File: config.mk
export PLATFORM = asap7
export DESIGN_NAME = addsub_exec_unit
export DESIGN_NICKNAME = d
export VERILOG_FILES = /design/src/rtl/addsub_exec_unit.sv
export SDC_FILE = /design/constraint.sdc
export NUM_CORES = 1
export LEC_CHECK = 0
export ABC_CLOCK_PERIOD_IN_PS = 440
export BUFFER_PORTS_ARGS = -buffer_cell BUFx3_ASAP7_75t_R
export CORE_MARGIN = 1.5
export CORE_UTILIZATION = 54
export CORNER = TC
export CTS_CLUSTER_DIAMETER = 40
export DETAILED_ROUTE_END_ITERATION = 8
export PLACE_DENSITY = 0.81
export SYNTH_ARGS = -nofsm -noshare
export SYNTH_HDL_FRONTEND = slang
export SYNTH_SLANG_ARGS = --single-unit
File: constraint.sdc
# times in ps, capacitances in fF
create_clock -name clk -period 440 [get_ports clk]
set_input_delay 22 -clock clk [delete_from_list [all_inputs] [get_ports clk]]
set_output_delay 22 -clock clk [all_outputs]
set_load 0.5 [all_outputs]
File: src/rtl/addsub_exec_unit.sv
// addsub_exec_unit: pipelined integer add/subtract unit for the Tomasulo core.
//   Takes ops from the ADD reservation station over valid/ready, computes
//   A+B or A-B (A + ~B + 1) through LATENCY pipeline stages, queues results
//   in an OUT_DEPTH-entry FIFO and broadcasts the head on the CDB under grant.
//
// Ports:
//   clk, rst                  rising-edge clock, synchronous active-high reset
//   in_valid/in_ready         op handshake from the reservation station
//   in_op                     0 = add, 1 = subtract
//   in_a, in_b, in_tag        operands and destination tag
//   cdb_req/cdb_grant         CDB request (queue non-empty) and arbiter grant
//   cdb_tag, cdb_data         head result, held 0 while cdb_req = 0
//   cdb_cout, cdb_ovf         head carry-out / signed overflow
//
// Configuration:
//   ADDSUB_FLAGS_EN  when defined, cout/ovf are computed and carried to the
//                    CDB; when undefined, flag storage is dropped and
//                    cdb_cout/cdb_ovf are tied to 0.
module addsub_exec_unit #(
  parameter int unsigned WIDTH     = 32,
  parameter int unsigned TAG_W     = 4,
  parameter int unsigned LATENCY   = 2,
  parameter int unsigned OUT_DEPTH = 2
) (
  input  logic             clk,
  input  logic             rst,
  input  logic             in_valid,
  output logic             in_ready,
  input  logic             in_op,
  input  logic [WIDTH-1:0] in_a,
  input  logic [WIDTH-1:0] in_b,
  input  logic [TAG_W-1:0] in_tag,
  output logic             cdb_req,
  input  logic             cdb_grant,
  output logic [TAG_W-1:0] cdb_tag,
  output logic [WIDTH-1:0] cdb_data,
  output logic             cdb_cout,
  output logic             cdb_ovf
);

  localparam int unsigned PTR_W = (OUT_DEPTH > 1) ? $clog2(OUT_DEPTH) : 1;
  localparam int unsigned CNT_W = $clog2(OUT_DEPTH + 1);
  localparam int unsigned OCC_W = $clog2(OUT_DEPTH + LATENCY + 1);
`ifdef ADDSUB_FLAGS_EN
  localparam int unsigned SUM_W = WIDTH + 1;
`else
  localparam int unsigned SUM_W = WIDTH;
`endif

  // Result payload carried through the pipeline and the queue.
  typedef struct packed {
`ifdef ADDSUB_FLAGS_EN
    logic             cout;
    logic             ovf;
`endif
    logic [TAG_W-1:0] tag;
    logic [WIDTH-1:0] data;
  } res_t;

  logic [LATENCY-1:0] stg_vld_q, stg_vld_d;
  res_t               stg_q [LATENCY];
  res_t               stg_d [LATENCY];
  res_t               q_mem_q [OUT_DEPTH];
  res_t               q_mem_d [OUT_DEPTH];
  logic [PTR_W-1:0]   rd_ptr_q, rd_ptr_d;
  logic [PTR_W-1:0]   wr_ptr_q, wr_ptr_d;
  logic [CNT_W-1:0]   count_q, count_d;
  logic               in_ready_q, in_ready_d;
  logic               cdb_req_q, cdb_req_d;
  res_t               cdb_head_q, cdb_head_d;

  logic [WIDTH-1:0]   b_eff;
  logic [SUM_W-1:0]   sum;
  res_t               new_res;
  logic               accept;
  logic               push;
  logic               pop;
  logic [OCC_W-1:0]   inflight_d;

  function automatic logic [PTR_W-1:0] ptr_inc(input logic [PTR_W-1:0] p);
    return (p == PTR_W'(OUT_DEPTH - 1)) ? '0 : p + PTR_W'(1);
  endfunction

  // Next-state: arithmetic, pipeline shift, FIFO and credit accounting.
  always_comb begin
    b_eff   = in_op ? ~in_b : in_b;
    sum     = SUM_W'(in_a) + SUM_W'(b_eff) + SUM_W'(in_op);
    new_res = '0;
    new_res.tag  = in_tag;
    new_res.data = sum[WIDTH-1:0];
`ifdef ADDSUB_FLAGS_EN
    new_res.cout = sum[WIDTH];
    new_res.ovf  = (in_a[WIDTH-1] == b_eff[WIDTH-1]) && (sum[WIDTH-1] != in_a[WIDTH-1]);
`endif

    accept = in_valid && in_ready_q;
    push   = stg_vld_q[LATENCY-1];
    pop    = cdb_req_q && cdb_grant;

    // Stages always advance; credits guarantee room in the queue.
    stg_vld_d    = '0;
    stg_d        = stg_q;
    stg_vld_d[0] = accept;
    stg_d[0]     = new_res;
    for (int unsigned i = 1; i < LATENCY; i++) begin
      stg_vld_d[i] = stg_vld_q[i-1];
      stg_d[i]     = stg_q[i-1];
    end

    q_mem_d  = q_mem_q;
    wr_ptr_d = wr_ptr_q;
    rd_ptr_d = rd_ptr_q;
    if (push) begin
      q_mem_d[wr_ptr_q] = stg_q[LATENCY-1];
      wr_ptr_d          = ptr_inc(wr_ptr_q);
    end
    if (pop) begin
      rd_ptr_d = ptr_inc(rd_ptr_q);
    end
    count_d = count_q + CNT_W'(push) - CNT_W'(pop);

    // Credit check on the state the next cycle will see.
    inflight_d = '0;
    for (int unsigned i = 0; i < LATENCY; i++) begin
      inflight_d = inflight_d + OCC_W'(stg_vld_d[i]);
    end
    in_ready_d = (OCC_W'(count_d) + inflight_d) < OCC_W'(OUT_DEPTH);

    // Registered CDB head; zeroed whenever the queue is empty.
    cdb_req_d  = (count_d != '0);
    cdb_head_d = cdb_req_d ? q_mem_d[rd_ptr_d] : '0;
  end

  // State registers; payload storage needs no reset.
  always_ff @(posedge clk) begin
    if (rst) begin
      stg_vld_q  <= '0;
      rd_ptr_q   <= '0;
      wr_ptr_q   <= '0;
      count_q    <= '0;
      in_ready_q <= 1'b1;
      cdb_req_q  <= 1'b0;
      cdb_head_q <= '0;
    end else begin
      stg_vld_q  <= stg_vld_d;
      rd_ptr_q   <= rd_ptr_d;
      wr_ptr_q   <= wr_ptr_d;
      count_q    <= count_d;
      in_ready_q <= in_ready_d;
      cdb_req_q  <= cdb_req_d;
      cdb_head_q <= cdb_head_d;
    end
    stg_q   <= stg_d;
    q_mem_q <= q_mem_d;
  end

  assign in_ready = in_ready_q;
  assign cdb_req  = cdb_req_q;
  assign cdb_tag  = cdb_head_q.tag;
  assign cdb_data = cdb_head_q.data;
`ifdef ADDSUB_FLAGS_EN
  assign cdb_cout = cdb_head_q.cout;
  assign cdb_ovf  = cdb_head_q.ovf;
`else
  assign cdb_cout = 1'b0;
  assign cdb_ovf  = 1'b0;
`endif

endmodule

== After elaboration in Yosys (flattened, before gate mapping) ==
Cells that the tools add are included.

* Multiplexer cells: 11
* Magnitude comparators: 4
* $mul: 0
* Shifts and indexed selects: 0
* Bitwise logic cells: 4
* Div/mod/pow operators: 0
* Eq/ne operators: 0
* Reductions and logical operators: 5
* Add/subtract/negate cells: 8

{| class="wikitable"
|+ Operators by type and width
! cell !! count
|-
| $mux W36 || 4
|-
| $bwmux W72 || 1
|-
| $mux W72 || 1
|-
| $demux W36 S1 || 1
|-
| $add A32 B1 Y32 || 1
|-
| $add A32 B32 Y32 || 1
|-
| $mux W32 || 1
|-
| $not A32 Y32 || 1
|-
| $ge A2 B2 Y1 const B || 2
|-
| $not A1 Y2 || 2
|-
| $add A2 B2 Y3 || 1
|-
| $logic_and A1 B1 Y1 || 3
|-
| $lt A3 B2 Y1 const B || 1
|-
| $mux W1 || 3
|-
| $add A1 B1 Y1 const B || 2
|-
| $add A1 B1 Y2 || 1
|-
| $add A2 B1 Y2 || 1
|-
| $lt A2 B1 Y1 const B || 1
|-
| $reduce_bool A2 Y1 || 1
|-
| $reduce_or A2 Y1 || 1
|-
| $sub A2 B1 Y2 || 1
|-
| $not A1 Y1 || 1
|}

* Bits in registers: 188
* Latch bits: 0
* Logic and storage cells: 48
* Bits of input ports: 73
* Memories kept: 0
* Memory bits (writable): 0
* ROM bits: 0
* Output and inout bits: 40

== Depth between registers and ports, before layout ==
Gate-level depths: netlist of the first run.

* Depth in word-level cells: 10
* Depth in mapped cells: 15
* Gate-level depth less buffers: 11

== Worst setup path before layout of the first run ==
No wires, ideal clock.

* Path type: input-to-reg
* From: input in_op
* To: register stg_q (netlist bit stg_d[28])
* Arrival time: 466.8 ps
* Buffers on the path: 5
* Stages: 15
* Setup slack: -47.5 ps
* Data required time: 419.3 ps
* Library setup time: 20.7 ps
* Cell sequence: BUFx6f -> BUFx2 -> BUFx2 -> BUFx3 -> BUFx2 -> XOR2x2 -> FAx1 -> NAND2x1 -> MAJx2 -> AO32x1 -> OA211x2 -> NOR2x2 -> OA31x2 -> OA21x2 -> XNOR2x1

{| class="wikitable"
|+ RTL lines
! what !! line !! RTL
|-
| start, declared || 29 || <nowiki>input logic in_op,</nowiki>
|-
| end signal, assigned || 153 || <nowiki>stg_q <= stg_d;</nowiki>
|-
| end, declared || 61 || <nowiki>res_t stg_q [LATENCY];</nowiki>
|}

==> run summary, run 1 <==
Total GRT Usage = 7.725%
post-synth cell types = 43
worst relative slew slack = 53.18%
Avg Cell Area, Syn = 0.1319 um2
combinational power share = 33.6%
Tmin final = 331.8 ps
Routed wire per std cell = 1.736 um
Core Footprint = 264.2 um2
Sequential Area = 54.82 um2
crit-path max FO = 36
area delta synth->final = 13.42%
layout cell share with drive strength beyond 1 = 41.11%
Placed Instances = 1281
Routability Congestion = 0.5363
Longest Clk Path Bufs = 2
# diodes = 0
sequential area share after synthesis = 38.06%
Worst EP required = 518 ps
Net Sw Frac = 27.65%
post-CTS setup buffers = 0
power per cell area = 12610 nW/um2
CTS H-Tree Depth = 4
outcome = finished clean
crit path DAT = 410 ps
M3 wire length = 1.133 mm
M2 WL = 966 um
Placed Area = 154.2 um2
# DRC = 0
Total Power = 2.059 mW
insertion delay to the later sink of the worst-skew pair = 86 ps
Max VDD drop = 8.605 mV
Worst Slack Setup Final = 108.2 ps
die height = 19.33 um
Clock Sinks = 188
detail-routed via count per cell = 6.772
post-route ant nets = 0
final WL = 2.358 mm
M4 Wirelength = 187 um
TritonCTS clock tree = done
maximum clock frequency = 3014 MHz
final hold vios = 0
Sequential Power Share = 45.7%
setup TNS = 0 ps
multi-input combinational cell area = 79.75 um2
Critical Path Start Type = flip-flop
total of max-cap violations = 0
RSZ-0062 raised after global routing = no
final cell count without fillers = 1358
most frequent cells in the layout = DFFHQNx1 (188), AND2x2 (146), INVx1 (124)
Clk pwr share = 20.7%
Place WS = 56.30 ps
Setup violations, final = 0
CTS root buffer = BUFx4
highest metal used = M5
FP Rows = 60
Fill cells = 1299
CTS buffer count = 17
top_reg_cell synth = DFFHQNx1
via count = 9197
top cell type's share of synthesized area = 38.06%
Final nets = 1299
Die Wd = 19.33 um
DR iter-0 viols = 240
I/O Buffers = 110
Yosys reg bits = 188
die area = 373.7 um2
clock slew at reported path FFs = 17 ps
synthesized cell area = 144.0 um2
pin count of the biggest net entering global routing = 84
cts repair resizes = 0
final instance area = 163.4 um2
Final Skew = 5.603 ps
Hold Path Class = input pin to flip-flop
Initial Util = 54.51%
HPWL after DPL = 1.723 mm
asr flop ratio synth = 0%
CP Capture Type = flip-flop
worst setup path category = flip-flop to flip-flop
synth top area cells = DFFHQNx1 (38%), AND2x2 (8.9%), XNOR2x2 (8.6%), AO21x1 (6.7%), AOI21x1 (6.5%)
YS warnings = 1
Post-Syn Instances = 1092
Max Slew Vio Count = 0
largest area contributor in the netlist = DFFHQNx1
first-pass GRT wire length = 3.909 mm
grt ovf = 0
Initial DRT Pass Iterations = 4
Pint = 1.490 mW
vias in the first global route = 8719
leak pwr = 140.5 nW
IO Count = 113
most common cell after layout, fill and taps aside = DFFHQNx1
P_sw = 0.5694 mW
Tcrit/Tclk final = 75.41%
Worst-Margin Slew = 149.8 ps
## power groups by stage
stage | Sequential, mW | Combinational, mW | Clock [mW]
finish | 0.941 | 0.692 | 0.427
CTS | 0.942 | 0.698 | 0.430
global route | 0.950 | 0.731 | 0.446
floorplan | 0.950 | 0.550 | 0
global placement | 0.960 | 0.682 | 0
detailed placement | 0.962 | 0.688 | 0
## worst max-delay path, stage by stage (launching register included)
cell and delay [ps]:
DFFHQNx1 69, BUFx6f 41, OR2x2 72, BUFx6f 48, AOI21x1 17, AND2x2 23
AO21x1 25, AND2x2 21
## final timing paths
check | startpoint | to | slack (ps) | cells after the start
setup / recovery | wr_ptr_q | cdb_data[17] | 108 | 7
hold / removal | in_a[2] | stg_d[3] | 3 | 4
setup reg to reg | wr_ptr_q | cdb_data[17] | 108 | 7
hold reg to reg | stg_d[8] | stg_q[8] | 38 | 1
## sequential cells by signal (all words and copies together), names as in the netlist
| name | cells |
|---|---|
| cdb_data | 32 |
| cdb_req | 1 |
| cdb_tag | 4 |
| count_q | 2 |
| in_ready | 1 |
| q_mem_q | 72 |
| rd_ptr_q | 1 |
| stg_d | 36 |
| stg_q | 36 |
| stg_vld_q | 2 |
| wr_ptr_q | 1 |
## area by class of cell
type                       instances  share of cell area (%)
timing repair buffer             161                   8.399
sequential                       188                   33.56
multi-input combinational        729                   48.82
inverter                         126                   3.427
tap                              120                   2.142
clock buffer                      24                   2.981
tie                                2                 0.05355
clock inverter                     8                  0.6159
## metal layers
metal / vias to the layer above / GRT usage [%]
M1: 3871 / -
M5: 0 / 2.054
M3: 408 / 15.24
M6: 0 / 0
M2: 4845 / 18.21
M7: - / 0
M4: 73 / 2.184
## synthesized netlist by cell type, drive strengths merged (2+ instances only)
master  number
AND2       146
AND3        55
AND4         2
AO21       110
AO22         6
AO221       37
AO32         5
AOI21       80
AOI221       3
BUF         48
DFFHQN     188
INV        126
MAJ          7
NAND2       42
NAND3        8
NOR2        28
NOR3         2
OA21        42
OA211       12
OA31         2
OAI21        7
OR2         12
OR3         15
OR4          2
XNOR2       91
XOR2        10
## through the flow
stage / util (%) / hold slack, ps
floorplan: - / 11.39
global placement: 58.37 / 26.21
detailed placement: 58.37 / 26.30
CTS: 61.75 / 0.1904
global route: 61.83 / 0.03768
finish: 61.83 / 3.025
## kinds of logic (layout without fill, tap and decap cells)
logic type | Yosys count | after routing | synth area share, %
other | 1 | 2 | 0.03037
AND/OR/NAND/NOR | 312 | 312 | 19.57
buffers and inverters | 174 | 319 | 6.530
flip-flops | 188 | 188 | 38.06
AO/OA/AOI/OAI | 308 | 308 | 23.63
XOR/XNOR | 101 | 101 | 11.40
adder cells (fa/ha/maj) | 8 | 8 | 0.7795
## what timing repair did
item	4_1_cts	5_1_grt
endpoints found under the hold margin	20	3
endpoints found under the setup margin	0	0
hold buffers	42	3
Note: power is estimated with default switching activity, not from simulation.
==> run 2: changes to the inputs <==
--- a/config.mk
+++ b/config.mk
@@ -5,7 +5,7 @@
 export SDC_FILE = /design/constraint.sdc
 export NUM_CORES = 1
 export LEC_CHECK = 0
-export ABC_CLOCK_PERIOD_IN_PS = 440
+export ABC_CLOCK_PERIOD_IN_PS = 280
 export BUFFER_PORTS_ARGS = -buffer_cell BUFx3_ASAP7_75t_R
 export CORE_MARGIN = 1.5
 export CORE_UTILIZATION = 54
==> constraint.sdc (replaced) <==
# times in ps, capacitances in fF
create_clock -name clk -period 280 [get_ports clk]
set_input_delay 14 -clock clk [delete_from_list [all_inputs] [get_ports clk]]
set_output_delay 14 -clock clk [all_outputs]
set_load 0.5 [all_outputs]
==> run 2 against run 1 <==
  * Critical path depth grew 5
  * Register-to-register slack lost 96 ps
  * Wire length grew 6.1%
  * Sequential share of layout area shrank 3.0 points
  * Utilization grew 6.2 points
  * Worst setup slack lost 100 ps
  * Clock skew grew 1.7 ps
  * Flip-flop and latch count is the same
  * Cell count grew 13%
  * Clock power grew 49%
  * Critical path type is now input pin to flip-flop
==> run summary, run 2 (synthesis gave the netlist of run 1 again) <==
outcome = finished clean
leak pwr = 162.1 nW
most common cell after layout, fill and taps aside = BUFx3
Core Footprint = 264.2 um2
area delta synth->final = 24.75%
TritonCTS clock tree = done
Tcrit/Tclk final = 97.59%
CTS root buffer = BUFx4
Initial Util = 54.51%
die height = 19.33 um
die area = 373.7 um2
detail-routed via count per cell = 6.459
via count = 9882
final core occ = 68.01%
Max Slew Vio Count = 0
Clock Sinks = 188
clock slew at reported path FFs = 19 ps
total of max-cap violations = 0
IO Count = 113
crit path max-delay cell type = AO32x1
worst setup path category = input pin to flip-flop
final hold vios = 0
Placed Area = 169.2 um2
final WL = 2.501 mm
Initial DRT Pass Iterations = 4
crit path DAT = 338 ps
FP Rows = 60
pin count of the biggest net entering global routing = 36
final cell count without fillers = 1530
I/O Buffers = 110
Max VDD drop = 11.81 mV
maximum clock frequency = 3660 MHz
RSZ-0062 raised after global routing = no
DR iter-0 viols = 256
smallest hold slack = 4.894 ps
Fill cells = 1251
max reg flops = 72
Hold Path Class = input pin to flip-flop
CP max stage delay = 44 ps
multi-input combinational cell area = 79.75 um2
Tmin final = 273.3 ps
first-pass GRT wire length = 4.149 mm
Placed Instances = 1438
layout cell share with drive strength beyond 1 = 48.37%
Worst-Margin Slew = 101.7 ps
HPWL after DPL = 1.943 mm
Critical Path Start Type = input pin
CTS buffer count = 17
CP Capture Type = flip-flop
final instance area = 179.7 um2
Reg with most FFs = q_mem_q
Die Wd = 19.33 um
most frequent cells in the layout = BUFx3 (248), DFFHQNx1 (188), AND2x2 (146)
power per cell area = 18500 nW/um2
# diodes = 0
Worst EP required = 345 ps
# DRC = 0
Worst Slack Setup Final = 6.749 ps
Sequential Area = 54.82 um2
insertion delay to the later sink of the worst-skew pair = 87 ps
setup TNS = 0 ps
CTS H-Tree Depth = 4
Total Power = 3.324 mW
post-route ant nets = 0
grt ovf = 0
crit-path max FO = 4
vias in the first global route = 9399
cell breakdown of the critical path = BUFx3 -> AND2x2 -> AO21x1 -> FAx1 -> NAND2x1 -> MAJx2 -> AO32x1 -> OA211x2 -> NOR2x2 -> OA31x2 -> OA21x2 -> XNOR2x1
Final nets = 1471
Setup violations, final = 0
Place WS = -79.05 ps
Total GRT Usage = 8.163%
worst relative slew slack = 68.22%
Final Skew = 7.298 ps
Longest Clk Path Bufs = 2
Routability Congestion = 0.5378
Routed wire per std cell = 1.635 um
-- run 2: cell count changes in the layout (fill, tap and decap cells not counted), moves of 2 or more --
cell and delta:
CKINVDCx6p67 +2, BUFx2 +13, INVx8 +4, BUFx6f +23, BUFx24 -2, BUFx4f -3, BUFx3 +136
-- run 2: cell type report --
| type | count | area share, % |
|---|---|---|
| clock buffers | 18 | 1.988 |
| clock inverters | 14 | 1.412 |
| inverters | 126 | 3.124 |
| multi-input cells | 729 | 44.39 |
| flip-flops and latches | 188 | 30.51 |
| well taps | 120 | 1.948 |
| tie cells | 2 | 0.04869 |
| repair buffers | 333 | 16.58 |
-- run 2: layer usage --
metal  track usage, %  up-vias  wire length, um
M7                  0        -                0
M5              1.827        0               65
M4              1.806       69              175
M6                  0        0                0
M2              18.89     5181             1011
M1                  -     4215                -
M3              17.04      417             1248
-- run 2: what timing repair did --
action | 4_1_cts | 5_1_grt
setup buffers | 0 | 1
hold buffers | 55 | 4
resized for setup | 0 | 1
setup endpoints to repair | 0 | 2
endpoints found under the hold margin | 21 | 3
-- run 2: path summary, 6_finish.rpt --
| check | start | to | slack, ps | depth (start not counted) |
|---|---|---|---|---|
| setup / recovery | in_b[0] | stg_d[28] | 7 | 12 |
| hold / removal | in_b[0] | stg_d[0] | 5 | 5 |
| setup reg to reg | stg_vld_q[1] | cdb_data[30] | 12 | 7 |
| hold reg to reg | stg_d[8] | stg_q[8] | 37 | 1 |
-- run 2: report_power, final --
part           internal, mW  switching, mW
Sequential             1.35          0.127
Combinational         0.706          0.505
Clock                 0.303          0.333
Total                  2.36          0.965
-- run 2: worst max-delay path, delay by kind of cell --
family | cells | cell delay, ps
AND/OR/NAND/NOR | 3 | 53
AO/OA/AOI/OAI | 5 | 170
XOR/XNOR | 1 | 21
adder cells (fa/ha/maj) | 2 | 62
buffers and inverters | 1 | 16
==> run 3: changes to the inputs <==
--- a/config.mk
+++ b/config.mk
@@ -7,6 +7,7 @@
 export LEC_CHECK = 0
 export ABC_CLOCK_PERIOD_IN_PS = 280
 export BUFFER_PORTS_ARGS = -buffer_cell BUFx3_ASAP7_75t_R
+export CORE_ASPECT_RATIO = 1.1
 export CORE_MARGIN = 1.5
 export CORE_UTILIZATION = 54
 export CORNER = TC
==> run 3 against run 2 <==
  * Wire length fell by 2.8%
  * Combinational power barely moved
  * Via count fell by 1.3%
  * Flip-flop and latch count did not move
  * Cell count fell by 0.52%
  * Total power rose by 1.6%
  * Worst setup slack got worse by 2.2 ps
  * Hold slack improved by 0.11 ps
  * Die area barely moved
  * Largest cell class unchanged
  * Largest power group unchanged
==> run summary, run 3 (synthesis gave the netlist of run 1 again) <==
Longest Clk Path Bufs = 2
die height = 20.13 um
Final nets = 1459
crit-path max FO = 18
worst relative slew slack = 75.15%
Final Skew = 6.855 ps
CTS root buffer = BUFx4
# DRC = 0
DR iter-0 viols = 201
post-route ant nets = 0
smallest hold slack = 5.000 ps
Initial DRT Pass Iterations = 4
Initial Util = 55.32%
power per cell area = 18860 nW/um2
Reg with most FFs = q_mem_q
Total GRT Usage = 7.852%
most frequent cells in the layout = BUFx3 (248), DFFHQNx1 (188), AND2x2 (145)
Placed Instances = 1433
total of max-cap violations = 0
leak pwr = 161.5 nW
I/O Buffers = 110
clock slew at reported path FFs = 18 ps
crit path DAT = 346 ps
Max VDD drop = 13.62 mV
outcome = finished clean
IO Count = 113
FP Rows = 62
Core Footprint = 260.3 um2
maximum clock frequency = 3631 MHz
final WL = 2.431 mm
die area = 373.8 um2
Place WS = -75.17 ps
Hold Path Class = input pin to flip-flop
Routability Congestion = 0.5390
Worst EP required = 350 ps
Clk pwr share = 20.8%
Routed wire per std cell = 1.597 um
vias in the first global route = 9332
Tcrit/Tclk final = 98.36%
insertion delay to the later sink of the worst-skew pair = 85 ps
Pint = 2.436 mW
P_sw = 0.9431 mW
Die Wd = 18.57 um
final hold vios = 0
Net Sw Frac = 27.91%
Worst-Margin Slew = 79.51 ps
final core occ = 68.81%
# diodes = 0
area delta synth->final = 24.38%
final cell count without fillers = 1522
Max Slew Vio Count = 0
CP Capture Type = flip-flop
Critical Path Start Type = flip-flop
CTS buffer count = 17
grt ovf = 0
RSZ-0062 raised after global routing = no
max reg flops = 72
first-pass GRT wire length = 4.050 mm
Worst Slack Setup Final = 4.594 ps
Tmin final = 275.4 ps
CTS H-Tree Depth = 4
pin count of the biggest net entering global routing = 38
Sequential Power Share = 43.7%
HPWL after DPL = 1.887 mm
Total Power = 3.379 mW
Setup violations, final = 0
combinational power share = 35.5%
layout cell share with drive strength beyond 1 = 47.85%
via count = 9751
Clock Sinks = 188
most common cell after layout, fill and taps aside = BUFx3
TritonCTS clock tree = done
detail-routed via count per cell = 6.407
worst setup path category = flip-flop to flip-flop
==> run 3: cell types whose count changed in the layout (fill, tap and decap cells not counted), sizes merged <==
| cell | delta |
|---|---|
| INV | -1 |
| BUF | -10 |
| CKINVDC | -1 |
==> run 3: metrics by stage <==
step	cell area (um2)	TNS, ps
2_1_floorplan	145.1	-1147
3_3_place_gp	168.0	-865.3
6_report	179.1	0
4_1_cts	178.6	0
5_1_grt	179.1	0
3_5_place_dp	168.0	-975.0
==> run 3: path summary, 6_finish.rpt <==
kind / start / endpoint / slack (ps) / cells after the start
max: stg_vld_q[1] / cdb_data[11] / 5 / 8
min: in_b[29] / stg_d[29] / 5 / 5
max reg2reg: stg_vld_q[1] / cdb_data[11] / 5 / 8
min reg2reg: stg_d[0] / stg_q[0] / 38 / 1
==> run 3: cell type report <==
type                    instances  area [um2]
inverters                     126       5.599
tie cells                       2     0.08748
fillers                      1250       81.21
multi-input cells             729       79.81
clock inverters                12       1.968
clock buffers                  20       4.680
flip-flops and latches        188       54.82
repair buffers                321       28.55
well taps                     124       3.616
==> run 3: power by group through the flow <==
stage,combinational (mW),sequential [mW],clock (mW)
2_1_floorplan,0.876,1.49,0
5_1_grt,1.26,1.49,0.732
3_3_place_gp,1.16,1.51,0
6_report,1.20,1.48,0.704
4_1_cts,1.20,1.48,0.710
3_5_place_dp,1.18,1.51,0
==> run 3: worst max-delay path, stage by stage (launching register included) <==
cell and delay, ps:
DFFHQNx1 67, BUFx3 29, NOR2x1 18, BUFx10 33, AND2x4 26, AOI21x1 15, AND2x2 22, AO21x1 18
AND2x2 21
==> run 3: metal layers <==
layer	GRT usage (%)	part of all wire [%]	vias to the layer above	wire, um
M3	16.37	50	392	1224
M2	17.63	40	5101	972
M4	1.866	7.0	62	169
M5	2.195	2.7	0	66
M6	0	0	0	0
M7	0	0	-	0
M1	-	-	4196	-
==> run 3: repair_timing <==
action,CTS,global route
setup endpoints to repair,1,30
hold endpoints to repair,21,0
gates resized for setup,0,7
hold buffers,54,0
setup buffers,1,2
cloned,0,1
